**src/rtl/alu_pkg.sv**
```systemverilog
// Shared constants for the sequential slice ALU: op codes, flag bit positions,
// controller state encoding and small op-classification helpers.
package alu_pkg;

  typedef enum logic [2:0] {
    OP_ADD = 3'b000,
    OP_ADC = 3'b001,
    OP_SUB = 3'b010,
    OP_SBB = 3'b011,
    OP_AND = 3'b100,
    OP_XOR = 3'b101,
    OP_OR  = 3'b110,
    OP_CMP = 3'b111
  } alu_op_e;

  typedef enum logic [1:0] {
    ST_IDLE = 2'd0,
    ST_BUSY = 2'd1,
    ST_DONE = 2'd2
  } state_e;

  localparam int FLAG_S = 7;
  localparam int FLAG_Z = 6;
  localparam int FLAG_A = 4;
  localparam int FLAG_P = 2;
  localparam int FLAG_C = 0;

  function automatic logic usesCarryIn(input alu_op_e op);
    return (op == OP_ADC) || (op == OP_SBB);
  endfunction

  function automatic logic isAddOp(input alu_op_e op);
    return (op == OP_ADD) || (op == OP_ADC);
  endfunction

endpackage

```
**src/rtl/alu_seq_if.sv**
```systemverilog
// Request/result bundle of the sequential ALU; the ALU takes the slave side.
interface alu_seq_if #(
  parameter int W = 16
);
  logic         iStart;
  logic [2:0]   iS;
  logic [W-1:0] iA;
  logic [W-1:0] iB;
  logic         iCy;
  logic         oBusy;
  logic         oDone;
  logic [W-1:0] oY;
  logic [7:0]   oF;

  modport slave (
    input  iStart, iS, iA, iB, iCy,
    output oBusy, oDone, oY, oF
  );

  modport master (
    output iStart, iS, iA, iB, iCy,
    input  oBusy, oDone, oY, oF
  );
endinterface

```
**src/rtl/alu_slice.sv**
```systemverilog
// Combinational DATASIZE-bit ALU slice, reused once per BUSY cycle.
// c3 is the carry/borrow out of bit 3 (the half-carry source for the A flag).
module alu_slice
  import alu_pkg::*;
#(
  parameter int DATASIZE = 8
) (
  input  alu_op_e             op,
  input  logic                dec,
  input  logic [DATASIZE-1:0] a,
  input  logic [DATASIZE-1:0] b,
  input  logic                cin,
  output logic [DATASIZE-1:0] y,
  output logic                cout,
  output logic                c3
);

  localparam int NIBBLES = DATASIZE / 4;

  logic [DATASIZE:0]   sumW;
  logic [DATASIZE:0]   difW;
  logic [4:0]          lowSum;
  logic [4:0]          lowDif;
  logic [4:0]          nib;
  logic [DATASIZE-1:0] bcdY;
  logic                bcdC;
  logic                bcdC3;

  always_comb begin
    sumW   = {1'b0, a} + {1'b0, b} + {{DATASIZE{1'b0}}, cin};
    difW   = {1'b0, a} - {1'b0, b} - {{DATASIZE{1'b0}}, cin};
    lowSum = {1'b0, a[3:0]} + {1'b0, b[3:0]} + {4'b0, cin};
    lowDif = {1'b0, a[3:0]} - {1'b0, b[3:0]} - {4'b0, cin};
  end

  // Decimal adjust: any nibble above 9 gets +6 and forwards a decimal carry.
  always_comb begin
    nib   = '0;
    bcdY  = '0;
    bcdC  = cin;
    bcdC3 = 1'b0;
    for (int n = 0; n < NIBBLES; n++) begin
      nib = {1'b0, a[n*4 +: 4]} + {1'b0, b[n*4 +: 4]} + {4'b0, bcdC};
      if (nib > 5'd9) begin
        nib  = nib + 5'd6;
        bcdC = 1'b1;
      end else begin
        bcdC = 1'b0;
      end
      bcdY[n*4 +: 4] = nib[3:0];
      if (n == 0) bcdC3 = bcdC;
    end
  end

  always_comb begin
    y    = '0;
    cout = 1'b0;
    c3   = 1'b0;
    case (op)
      OP_ADD, OP_ADC: begin
        if (dec) begin
          y    = bcdY;
          cout = bcdC;
          c3   = bcdC3;
        end else begin
          y    = sumW[DATASIZE-1:0];
          cout = sumW[DATASIZE];
          c3   = lowSum[4];
        end
      end
      OP_SUB, OP_SBB, OP_CMP: begin
        y    = difW[DATASIZE-1:0];
        cout = difW[DATASIZE];
        c3   = lowDif[4];
      end
      OP_AND: begin
        y  = a & b;
        c3 = 1'b1;
      end
      OP_XOR: y = a ^ b;
      OP_OR:  y = a | b;
      default: y = '0;
    endcase
  end

endmodule

```
**src/rtl/alu_seq.sv**
```systemverilog
// Sequential ALU: W = DATASIZE*SLICES operands processed one slice per cycle.
// Define ALU_SEQ_DAA_EN to add the iDec port and decimal-adjusted ADD/ADC.
module alu_seq
  import alu_pkg::*;
#(
  parameter int DATASIZE = 8,
  parameter int SLICES   = 2
) (
  input  logic iClk,
  input  logic iRstN,
`ifdef ALU_SEQ_DAA_EN
  input  logic iDec,
`endif
  alu_seq_if.slave bus
);

  localparam int         W    = DATASIZE * SLICES;
  localparam logic [3:0] LAST = 4'(SLICES - 1);

  state_e              stateQ;
  alu_op_e             opQ;
  logic [W-1:0]        aQ;
  logic [W-1:0]        bQ;
  logic [W-1:0]        resQ;
  logic [W-1:0]        yQ;
  logic [7:0]          fQ;
  logic                carryQ;
  logic                decQ;
  logic                c3Q;
  logic                busyQ;
  logic                doneQ;
  logic [3:0]          idxQ;

  logic                decIn;
  logic [DATASIZE-1:0] sliceA;
  logic [DATASIZE-1:0] sliceB;
  logic [DATASIZE-1:0] sliceY;
  logic                sliceCout;
  logic                sliceC3;
  logic [W-1:0]        resD;
  logic [W-1:0]        aD;
  logic [W-1:0]        bD;
  logic [W-1:0]        yD;
  logic [7:0]          fD;
  logic                aFlagD;

`ifdef ALU_SEQ_DAA_EN
  assign decIn = iDec;
`else
  assign decIn = 1'b0;
`endif

  assign sliceA = aQ[DATASIZE-1:0];
  assign sliceB = bQ[DATASIZE-1:0];

  alu_slice #(.DATASIZE(DATASIZE)) u_slice (
    .op   (opQ),
    .dec  (decQ),
    .a    (sliceA),
    .b    (sliceB),
    .cin  (carryQ),
    .y    (sliceY),
    .cout (sliceCout),
    .c3   (sliceC3)
  );

  // Operands shift right one slice per cycle; A is rotated rather than shifted
  // so the original value is back in place for CMP once all slices are done.
  always_comb begin
    resD   = (resQ >> DATASIZE) | (W'(sliceY) << (W - DATASIZE));
    aD     = (aQ >> DATASIZE) | (W'(sliceA) << (W - DATASIZE));
    bD     = bQ >> DATASIZE;
    aFlagD = (idxQ == 4'd0) ? sliceC3 : c3Q;
    yD     = (opQ == OP_CMP) ? aD : resD;
    fD         = '0;
    fD[FLAG_S] = resD[W-1];
    fD[FLAG_Z] = (resD == '0);
    fD[FLAG_A] = aFlagD;
    fD[FLAG_P] = ~^resD;
    fD[FLAG_C] = sliceCout;
  end

  always_ff @(posedge iClk or negedge iRstN) begin
    if (!iRstN) begin
      stateQ <= ST_IDLE;
      opQ    <= OP_ADD;
      aQ     <= '0;
      bQ     <= '0;
      resQ   <= '0;
      yQ     <= '0;
      fQ     <= '0;
      carryQ <= 1'b0;
      decQ   <= 1'b0;
      c3Q    <= 1'b0;
      busyQ  <= 1'b0;
      doneQ  <= 1'b0;
      idxQ   <= '0;
    end else begin
      doneQ <= 1'b0;
      case (stateQ)
        ST_IDLE, ST_DONE: begin
          if (bus.iStart) begin
            stateQ <= ST_BUSY;
            busyQ  <= 1'b1;
            opQ    <= alu_op_e'(bus.iS);
            aQ     <= bus.iA;
            bQ     <= bus.iB;
            resQ   <= '0;
            idxQ   <= '0;
            carryQ <= usesCarryIn(alu_op_e'(bus.iS)) & bus.iCy;
            decQ   <= isAddOp(alu_op_e'(bus.iS)) & decIn;
          end else begin
            stateQ <= ST_IDLE;
          end
        end
        ST_BUSY: begin
          aQ     <= aD;
          bQ     <= bD;
          resQ   <= resD;
          carryQ <= sliceCout;
          idxQ   <= idxQ + 4'd1;
          if (idxQ == 4'd0) c3Q <= sliceC3;
          if (idxQ == LAST) begin
            stateQ <= ST_DONE;
            busyQ  <= 1'b0;
            doneQ  <= 1'b1;
            yQ     <= yD;
            fQ     <= fD;
          end
        end
        default: stateQ <= ST_IDLE;
      endcase
    end
  end

  assign bus.oBusy = busyQ;
  assign bus.oDone = doneQ;
  assign bus.oY    = yQ;
  assign bus.oF    = fQ;

endmodule

```
**src/flat_wrapper.sv**
```systemverilog
// flat-port wrapper written by rule: the top's interface ports become plain ports
module alu_seq_flat import alu_pkg::*;
#(
  parameter int DATASIZE = 8,
  parameter int SLICES   = 2
)
  (iClk, iRstN, bus_iStart, bus_iS, bus_iA, bus_iB, bus_iCy, bus_oBusy, bus_oDone, bus_oY, bus_oF);
  alu_seq_if #(.W((DATASIZE * SLICES))) bus_i ();
  input  logic iClk;
  input  logic iRstN;
  input wire logic [$bits(bus_i.iStart)-1:0] bus_iStart;
  input wire logic [$bits(bus_i.iS)-1:0] bus_iS;
  input wire logic [$bits(bus_i.iA)-1:0] bus_iA;
  input wire logic [$bits(bus_i.iB)-1:0] bus_iB;
  input wire logic [$bits(bus_i.iCy)-1:0] bus_iCy;
  output wire logic [$bits(bus_i.oBusy)-1:0] bus_oBusy;
  output wire logic [$bits(bus_i.oDone)-1:0] bus_oDone;
  output wire logic [$bits(bus_i.oY)-1:0] bus_oY;
  output wire logic [$bits(bus_i.oF)-1:0] bus_oF;
  assign bus_i.iStart = bus_iStart;
  assign bus_i.iS = bus_iS;
  assign bus_i.iA = bus_iA;
  assign bus_i.iB = bus_iB;
  assign bus_i.iCy = bus_iCy;
  assign bus_oBusy = bus_i.oBusy;
  assign bus_oDone = bus_i.oDone;
  assign bus_oY = bus_i.oY;
  assign bus_oF = bus_i.oF;
  alu_seq #(.DATASIZE(DATASIZE), .SLICES(SLICES)) u_core (.iClk(iClk), .iRstN(iRstN), .bus(bus_i));
endmodule
```
**config.mk**
```make
export PLATFORM = asap7
export DESIGN_NAME = alu_seq_flat
export DESIGN_NICKNAME = d
export VERILOG_FILES = /design/src/rtl/alu_pkg.sv /design/src/rtl/alu_seq_if.sv /design/src/rtl/alu_slice.sv /design/src/rtl/alu_seq.sv /design/src/flat_wrapper.sv
export SDC_FILE = /design/constraint.sdc
export NUM_CORES = 1
export LEC_CHECK = 0
export ABC_AREA = 1
export BUFFER_PORTS_ARGS = -buffer_cell BUFx2_ASAP7_75t_R
export CAP_MARGIN = 15
export CORE_MARGIN = 1
export CORE_UTILIZATION = 51
export CORNER = BC
export CTS_CLUSTER_SIZE = 8
export DETAILED_ROUTE_END_ITERATION = 6
export GPL_TIMING_DRIVEN = 0
export HOLD_SLACK_MARGIN = 10.0
export PLACE_DENSITY = 0.82
export SKIP_LAST_GASP = 1
export SYNTH_ARGS = -nofsm -noshare
export SYNTH_HDL_FRONTEND = slang
export SYNTH_HIERARCHICAL = 1
export SYNTH_MINIMUM_KEEP_SIZE = 0
export SYNTH_SLANG_ARGS = --single-unit
```
**constraint.sdc**
```tcl
# times in ps, capacitances in fF
create_clock -name iClk -period 920 [get_ports iClk]
set_input_delay 0 -clock iClk [delete_from_list [all_inputs] [get_ports iClk]]
set_output_delay 0 -clock iClk [all_outputs]
set_load 1 [all_outputs]
```
==> impl_results.md, run 1 <==
* HPWL after DPL at 1251 µm
* Die Wd at 13.86 µm
* Hold Path Sink: u_core/opQ[0]
* Yosys warns at 34
* Period Utilization, post-route at 47.73%
* Num CTS Buffers at 9
* Fraction of registers with async set/reset at 100.0%
* Pre-CTS setup slack at 488.2 ps
* Number of fill cells in the layout at 570
* Post-route ant nets at 0
* Max Fanout on Critical Path at 5
* Min Tclk post-route at 439.1 ps
* Synth top area cells: DFFASRHQNx1 39%, INVx1 7.2%, AO221x1 6.1%
* Final hold violation count at 0
* Clk root buf: BUFx4
* Clock Latency Late Sink at 48 ps
* First-pass GRT wire length at 2940 µm
* Dpl cells at 760
* Post-synth top area cell: DFFASRHQNx1
* Multi-input logic area at 36.07 µm²
* Setup TNS at 0 ps
* RSZ-0062 raised after global routing: no
* Post-Route Skew at 4.039 ps
* Row cnt at 43
* Register Area at 28.05 µm²
* Post-Synthesis Cell Area at 71.72 µm²
* Outcome: complete, no violations
* Core area at 137.3 µm²
* Setup crit start kind: flip-flop
* Critical path arrival at 472 ps
* Relative slew slack at 13.91%
* Number of nets in the layout at 878
* Main flop type after synthesis: DFFASRHQNx1
* Gr busiest metal: M3
* Setup CP Type: reg2reg
* Yosys top cell area share at 39.11%
* M2 GRT Util at 23.83%
* R2R setup slack at 481 ps
* Io pins at 65
* CP endpoint kind: flip-flop
* Mean Syn Cell Area at 0.1336 µm²
* CTS tree: done
* Actual slew at the worst max-slew pin at 275.5 ps
* Grt M3 use at 27.54%
* Largest net degree at the start of global routing at 75
* Setup Viol. Count Final at 0
* Die H at 13.86 µm
* Max cap viols at 0
* Worst reg2reg endpoint: u_core/bus.oF[2]
* GRT Overall Usage at 11.91%
* Worst reg2reg startpoint: u_core/carryQ
* Final GP Congestion at 0.5789
* Peak Freq at 2.277 GHz
* Vias in the first global route at 5990
* Average wire per standard cell at 2.016 µm
* Area Growth Syn to Fin at 31.92%
* CTS Sinks at 74
* Fraction of layout cells with a size suffix above 1 at 39.33%
* Sequential share of the synthesized area at 39.11%
* Routed vias at 6306
* Vias per cell at 6.854
* Mapped Cells at 537
* Port Buffers at 61
* Count leader, synth: INVx1
* Hold_sp: bus_iStart
* DRT Wirelength at 1855 µm
* H-tree depth at 3
* Starting Density at 52.24%
* Reg2reg path depth at 18
* Remaining global-route overflow at 0
* Hold path cells at 6
* Slew Viols, Final at 0
* Worst Hold Class: in2reg
* Setup WS post-layout at 480.9 ps
* Commonest cells post-synth: 118 x INVx1, 74 x DFFASRHQNx1, 38 x AND3x1
* Residual DRC at 0
* Clk slew on worst S/H paths at 17 ps
* Diode count at 0
* Grt M4 use at 3.037%
* Non-Filler Instances at 920
* CTS Buffer Depth at 2
* Worst EP required at 953 ps
* FF+latch count, synth at 74
* Yosys cell types at 38
* DR iter-0 viols at 196
* Full die area at 192.0 µm²
* DRT Pass-1 Iters at 4
-- sequential cells by signal, indices dropped and copies added (netlist names), 2 cells and up --
name,flops
u_core/resQ,8
u_core/idxQ,4
u_core/bus.oY,16
u_core/stateQ,2
u_core/opQ,3
u_core/bQ,16
u_core/bus.oF,5
u_core/aQ,16
-- worst max path at each step --
stage	startpoint	end	slack (ps)	cells after the start
after floorplan	u_core/carryQ	u_core/bus.oF[2]	521	17
after global routing	u_core/carryQ	u_core/bus.oF[2]	471	18
after global placement	u_core/aQ[0]	u_core/bus.oF[2]	496	17
final	u_core/carryQ	u_core/bus.oF[2]	481	18
after CTS	u_core/aQ[0]	u_core/bus.oF[2]	486	17
after detailed placement	u_core/aQ[0]	u_core/bus.oF[2]	488	17
-- through the flow --
step / utilization [%] / hold slack, ps / cell area (µm²)
after global placement: 59.72 / 18.27 / 82.00
after floorplan: - / -16.90 / 75.04
final: 68.91 / 13.66 / 94.61
after detailed placement: 59.72 / 18.37 / 82.00
after global routing: 68.91 / 12.15 / 94.61
after CTS: 68.85 / 10.93 / 94.54
-- metal layers --
layer / share of wire (%) / wire, µm
M2: 30 / 550
M3: 55 / 1018
M4: 12 / 225
M5: 3.3 / 61
M6: 0 / 0
M7: 0 / 0
-- area by class of cell --
| class | count | share of cell area, % |
|---|---|---|
| flip-flops and latches | 74 | 29.65 |
| well taps | 86 | 2.651 |
| plain buffers | 26 | 2.250 |
| multi-input cells | 314 | 38.13 |
| tie cells | 78 | 3.606 |
| inverters | 121 | 5.687 |
| repair buffers | 206 | 15.87 |
| clock buffers | 15 | 2.157 |
-- cell families after synthesis --
logic type,Yosys count,share of synthesized area (%)
flops,74,39.11
other cells,2,0.1220
simple gates,123,15.35
compound gates,147,24.74
xor+xnor,30,6.729
fa+ha+maj,14,3.476
buf+inv,147,10.47
-- critical path: stages, from the launching register on --
cell and delay (ps):
DFFASRHQNx1 40, INVx1 22, INVx1 11, MAJx2 23
FAx1 21, FAx1 25, AO21x1 24, FAx1 18
INVx1 13, FAx1 30, FAx1 24, XOR2x2 30
AOI21x1 9, OAI21x1 20, XOR2x2 35, XOR2x2 24
XOR2x2 24, XOR2x2 19, OAI21x1 8
-- placed cells by master, fill, tap and decap left out, types with 3 or more instances in the layout --
cell type    Yosys  layout
BUFx2           22     229
INVx1          118     118
DFFASRHQNx1     74      74
TIEHIx1          1      74
AND3x1          38      38
NAND2x1         31      31
AO221x1         30      30
NOR2x1          28      28
XOR2x2          27      27
AO32x1          23      23
OA21x2          22      22
AO21x1          22      22
AOI22x1         17      17
AOI21x1         16      16
AND2x2          13      13
OAI21x1         10      10
BUFx4            0       9
FAx1             9       9
MAJx2            5       5
TIELOx1          1       4
BUFx12           0       3
BUFx3            3       3
OA211x2          3       3
OR2x2            3       3
-- repair_timing --
| item | in CTS | in global routing |
|---|---|---|
| hold buffers | 144 | 1 |
| resized for setup | 0 | 0 |
| endpoints found under the hold margin | 53 | 1 |
| setup buffers | 0 | 0 |
Power of run 1 is left out: the tool's default activity adds up to more than one toggle a clock period on the data nets, which glitch-free logic cannot reach.
==> run 2, diff against run 1 <==
- PLACE_DENSITY: 0.82 -> 0.85
- clock period: 920 -> 360 ps (I/O delays scaled with it)
==> run 2 against run 1 <==
  * Sequential cell count stayed put
  * The flow now finishes with violations (setup timing)
  * Critical path depth decreased by 1
  * Count of clock-buffer cells in the layout down 3
  * Final cell count is 1.4% higher
  * Utilization up 0.58 points
  * Via count up 1.4%
  * Critical path type unchanged
  * Non-clock buffer count grew 14
==> impl_results.md, run 2 (synthesis results as in run 1) <==
* Grt M3 use at 28.02%
* CTS Buffer Depth at 2
* R2R setup slack at -39 ps
* Post-Route Skew at 3.933 ps
* Full die area at 192.0 µm²
* Setup CP Type: reg2reg
* DRT Pass-1 Iters at 4
* RSZ-0062 raised after global routing: yes
* Die H at 13.86 µm
* Commonest non-fill, non-tap cell in the layout: BUFx2
* DR iter-0 viols at 187
* Number of nets in the layout at 892
* Starting Density at 52.24%
* Io pins at 65
* Hold Slack at 12.95 ps
* Pre-CTS setup slack at -64.52 ps
* Slew Viols, Final at 0
* Clk slew on worst S/H paths at 17 ps
* Violated checks: setup timing
* Fraction of layout cells with a size suffix above 1 at 41.09%
* Reg2reg path depth at 17
* Critical path arrival at 433 ps
* Area Growth Syn to Fin at 33.04%
* Relative slew slack at 18.69%
* HPWL after DPL at 1254 µm
* First-pass GRT wire length at 3011 µm
* Dpl cells at 760
* Num CTS Buffers at 9
* CP endpoint kind: flip-flop
* Post-route ant nets at 0
* M2 GRT Util at 24.57%
* Setup WS post-layout at -39.44 ps
* Period Utilization, post-route at 111.0%
* Most frequent cells in the layout: 232 x BUFx2, 111 x INVx1, 74 x DFFASRHQNx1, 74 x TIEHIx1, 38 x AND3x1
* DRT Wirelength at 1907 µm
* Hold Path Sink: u_core/opQ[2]
* Clk root buf: BUFx4
* Final GP Congestion at 0.6010
* Diode count at 0
* Gr busiest metal: M3
* Worst Hold Class: in2reg
* Max Fanout on Critical Path at 2
* Utilization after layout at 69.49%
* CTS Sinks at 74
* Max cap viols at 0
* Number of fill cells in the layout at 574
* Grt M4 use at 3.590%
* GRT Overall Usage at 12.24%
* Actual slew at the worst max-slew pin at 260.2 ps
* Remaining global-route overflow at 0
* Setup Viol. Count Final at 2
* Average wire per standard cell at 2.044 µm
* Peak Freq at 2.503 GHz
* Hold_sp: bus_iS[2]
* Routed vias at 6392
* Die Wd at 13.86 µm
* Worst reg2reg startpoint: u_core/carryQ
* Setup crit start kind: flip-flop
* Vias in the first global route at 6088
* Worst reg2reg endpoint: u_core/bus.oF[2]
* Final hold violation count at 0
* H-tree depth at 3
* Largest net degree at the start of global routing at 75
* Hold path cells at 6
* Vias per cell at 6.851
* Worst EP required at 393 ps
* Residual DRC at 0
* Core area at 137.3 µm²
* Row cnt at 43
* Port Buffers at 61
* Clock Latency Late Sink at 48 ps
* Min Tclk post-route at 399.4 ps
* Non-Filler Instances at 933
* CTS tree: done
* Outcome: finished with violations
==> run 2: cell count changes in the layout (fill, tap and decap cells not counted), sizes merged <==
| cell | delta |
|---|---|
| BUF | +11 |
| INV | +2 |
==> run 2: layout make-up <==
| type | count | area [µm²] | area share (%) |
|---|---|---|---|
| sequential | 74 | 28.05 | 29.40 |
| clock buffer | 12 | 1.341 | 1.406 |
| tie | 78 | 3.412 | 3.576 |
| buffer | 26 | 2.129 | 2.231 |
| tap | 86 | 2.508 | 2.628 |
| multi-input combinational | 314 | 36.07 | 37.81 |
| timing repair buffer | 220 | 16.26 | 17.04 |
| inverter | 121 | 5.482 | 5.746 |
| clock inverter | 2 | 0.1604 | 0.1681 |
==> run 2: critical path, cell delays in order, from the launching register on <==
cell and delay (ps):
DFFASRHQNx1 44, INVx2 10, INVx2 6, MAJx2 21, FAx1 23, FAx1 21
AO21x1 23, FAx1 16, INVx1 14, FAx1 29, FAx1 40, AOI221x1 18
OAI21x1 16, XOR2x2 27, XOR2x2 24, XOR2x2 24, XOR2x2 20, OAI21x1 9
==> run 2: worst max path at each step <==
| stage | from | endpoint | slack, ps | depth (start not counted) |
|---|---|---|---|---|
| 3_3_place_gp | u_core/bQ[1] | u_core/bus.oF[2] | -60 | 17 |
| 2_1_floorplan | u_core/carryQ | u_core/bus.oF[2] | -36 | 18 |
| 4_1_cts | u_core/carryQ | u_core/bus.oF[2] | -44 | 18 |
| 5_1_grt | u_core/carryQ | u_core/bus.oF[2] | -48 | 17 |
| 3_5_place_dp | u_core/bQ[1] | u_core/bus.oF[2] | -65 | 17 |
| 6_report | u_core/carryQ | u_core/bus.oF[2] | -39 | 17 |
==> run 2: timing repair <==
action,in CTS,in global routing
pin swaps,7,7
setup buffers,9,3
resized for setup,3,3
hold endpoints to repair,57,0
hold buffers,148,0
setup endpoints to repair,2,7
==> run 2: layer usage <==
layer | vias to the layer above | wire length, µm | part of all wire (%)
M1 | 2317 | - | -
M2 | 3331 | 529 | 28
M3 | 659 | 1030 | 54
M4 | 85 | 278 | 15
M5 | 0 | 69 | 3.6
M6 | 0 | 0 | 0
M7 | - | 0 | 0
==> run 2: per-stage QoR <==
step	setup TNS (ps)	instance area (µm²)
after floorplan	-35.81	75.09
after global placement	-71.38	82.04
after detailed placement	-79.66	82.04
after CTS	-56.32	95.16
after global routing	-70.07	95.41
final	-46.29	95.41
Power of run 2 is left out for the same reason.
==> run 3, diff against run 2 <==
- ABC_AREA: 1 -> unset
==> run 3 against run 2 <==
  * The flow still finishes with violations (setup timing)
  * Non-clock buffer count is 4 lower
  * Hold slack worse by 4.8 ps
  * Setup slack lost 33 ps
  * Critical path depth rose by 2
  * Area after synthesis up 0.24%
  * Utilization rose by 0.22 points
  * Register-to-register slack got worse by 33 ps
  * Global-route usage down 0.37 points
  * Maximum frequency is 7.6% lower
  * First-iteration DRC count fell by 2.1%
  * Critical endpoint unchanged
==> impl_results.md, run 3 <==
* Full die area at 192.5 µm²
* Vias in the first global route at 5972
* Min Tclk post-route at 432.2 ps
* Worst Hold Class: in2async
* CTS Sinks at 74
* CTS Buffer Depth at 2
* Mapped Cells at 533
* Synth top area cells: DFFASRHQNx1 39%, AO32x1 6.8%, AO21x1 6.4%
* Routed vias at 6402
* Utilization after layout at 69.71%
* Max cap viols at 0
* Fraction of registers with async set/reset at 100.0%
* Commonest cells post-synth: 101 x INVx1, 74 x DFFASRHQNx1, 53 x AO21x1
* Setup CP Type: reg2reg
* Io pins at 65
* Core area at 137.3 µm²
* Mean Syn Cell Area at 0.1349 µm²
* Vias per cell at 6.936
* Port Buffers at 61
* Setup Viol. Count Final at 5
* Relative slew slack at 11.76%
* CP cell instances: INVx2 > INVx2 > MAJx2 > FAx1 > FAx1 > OR2x2 > FAx1 > INVx1 > FAx1 > FAx1 > XNOR2x2 > XNOR2x2 > AO221x1 > AO21x2 > XOR2x2 > XNOR2x2 > XNOR2x2 > XNOR2x1 > AO21x1
* H-tree depth at 3
* Remaining global-route overflow at 0
* Final GP Congestion at 0.6127
* Setup WS post-layout at -72.20 ps
* First-pass GRT wire length at 2908 µm
* Area Growth Syn to Fin at 33.14%
* Die H at 13.87 µm
* Critical path arrival at 467 ps
* Peak Freq at 2.314 GHz
* Starting Density at 52.36%
* Most frequent cells in the layout: 227 x BUFx2, 93 x INVx1, 74 x DFFASRHQNx1, 74 x TIEHIx1, 52 x AO21x1
* Buf/Inv on CP at 3
* CTS tree: done
* DR iter-0 viols at 183
* RSZ-0062 raised after global routing: yes
* DRT Wirelength at 1877 µm
* Yosys top cell area share at 39.02%
* CP endpoint kind: flip-flop
* Post-Synthesis Cell Area at 71.89 µm²
* Largest net degree at the start of global routing at 75
* Number of nets in the layout at 880
* Post-Route Skew at 3.196 ps
* Max stage delay on crit path at 44 ps
* Main flop type after synthesis: DFFASRHQNx1
* Commonest non-fill, non-tap cell in the layout: BUFx2
* Clock Latency Late Sink at 48 ps
* Yosys warns at 34
* Setup crit start kind: flip-flop
* Residual DRC at 0
* Final hold violation count at 0
* Sequential share of the synthesized area at 39.02%
* Top cell family by delay on the critical path: XOR/XNOR gates
* Die Wd at 13.87 µm
* Actual slew at the worst max-slew pin at 282.4 ps
* GRT Overall Usage at 11.87%
* Post-synth top area cell: DFFASRHQNx1
* Worst EP required at 395 ps
* Clk slew on worst S/H paths at 19 ps
* Fraction of layout cells with a size suffix above 1 at 46.59%
* Outcome: finished with violations
* Diode count at 0
* Period Utilization, post-route at 120.1%
* Violated checks: setup timing
* HPWL after DPL at 1243 µm
* DRT Pass-1 Iters at 4
* FF+latch count, synth at 74
* Average wire per standard cell at 2.034 µm
* Most frequent CP cell: FAx1
* CP max-delay cell: DFFASRHQNx1
* Pre-CTS setup slack at -100.0 ps
* Count leader, synth: INVx1
* Max Fanout on Critical Path at 2
* Post-route ant nets at 0
* Num CTS Buffers at 9
* Yosys cell types at 43
* Row cnt at 43
* Clk root buf: BUFx4
* Slew Viols, Final at 0
* Number of fill cells in the layout at 584
* Hold Slack at 8.188 ps
run 3: cell count changes after synthesis, moves of 11 or more:
cell     previous run  this run
AOI22x1            17         0
AO221x1            30         6
AND3x1             38        12
AO21x1             22        53
INVx1             118       101
NOR2x1             28         9
XOR2x2             27         7
OA21x2             22         8
XNOR2x2             2        24
OA211x2             3        28
MAJx2               5        16
AO32x1             23        42
run 3: timing repair:
action | CTS | global route
pin swaps | 11 | 9
hold endpoints to repair | 66 | 6
gates resized for setup | 8 | 2
hold buffers | 135 | 1
setup buffers | 9 | 3
endpoints found under the setup margin | 7 | 6
run 3: final timing paths:
| check | start | end | slack, ps | depth (start not counted) |
|---|---|---|---|---|
| hold / removal | iRstN | u_core/bus.oY[14] | 8 | 3 |
| max in group asynchronous | iRstN | u_core/bQ[5] | 279 | 3 |
| setup / recovery | u_core/bQ[0] | u_core/bus.oF[2] | -72 | 19 |
| min in group iClk | bus_iB[1] | u_core/bQ[1] | 12 | 6 |
| hold reg to reg | u_core/bus.oF[6] | u_core/bus.oF[6] | 39 | 1 |
| setup reg to reg | u_core/bQ[0] | u_core/bus.oF[2] | -72 | 19 |
run 3: area by class of cell:
class,instances,area [µm²],share of cell area (%)
buffer,35,2.945,3.077
multi-input combinational,318,36.23,37.85
tap,86,2.508,2.620
timing repair buffer,207,15.29,15.98
clock buffer,13,1.793,1.874
tie,83,3.630,3.793
inverter,104,4.768,4.981
clock inverter,3,0.4957,0.5179
sequential,74,28.05,29.31
run 3: worst min-delay path, cell delays in order:
cell and delay [ps]:
BUFx2 10, BUFx2 11, BUFx2 71
run 3: cell families after synthesis:
| family | after synthesis | synth area share, % |
|---|---|---|
| AOI/OAI and AO/OA | 171 | 25.98 |
| buffers and inverters | 139 | 10.57 |
| and+or+nand+nor | 88 | 11.19 |
| DFF | 74 | 39.02 |
| xor gates and xnor gates | 34 | 7.646 |
| adders and majority gates | 25 | 5.476 |
| other | 2 | 0.1217 |
run 3: layer usage:
layer / vias to the layer above / GRT usage, % / routed length (µm)
M4: 89 / 3.057 / 269
M7: - / 0 / 0
M5: 0 / 3.724 / 75
M2: 3355 / 23.63 / 520
M1: 2316 / - / -
M3: 642 / 27.16 / 1012
M6: 0 / 0 / 0
run 3: metrics by stage:
step | TNS (ps) | instance area, µm² | cells
after CTS | -257.9 | 95.59 | 921
after global routing | -249.9 | 95.72 | 923
final | -191.6 | 95.72 | 923
after global placement | -213.8 | 82.45 | 761
after floorplan | -114.1 | 75.50 | 614
after detailed placement | -234.2 | 82.45 | 761
Power of run 3 is left out for the same reason.
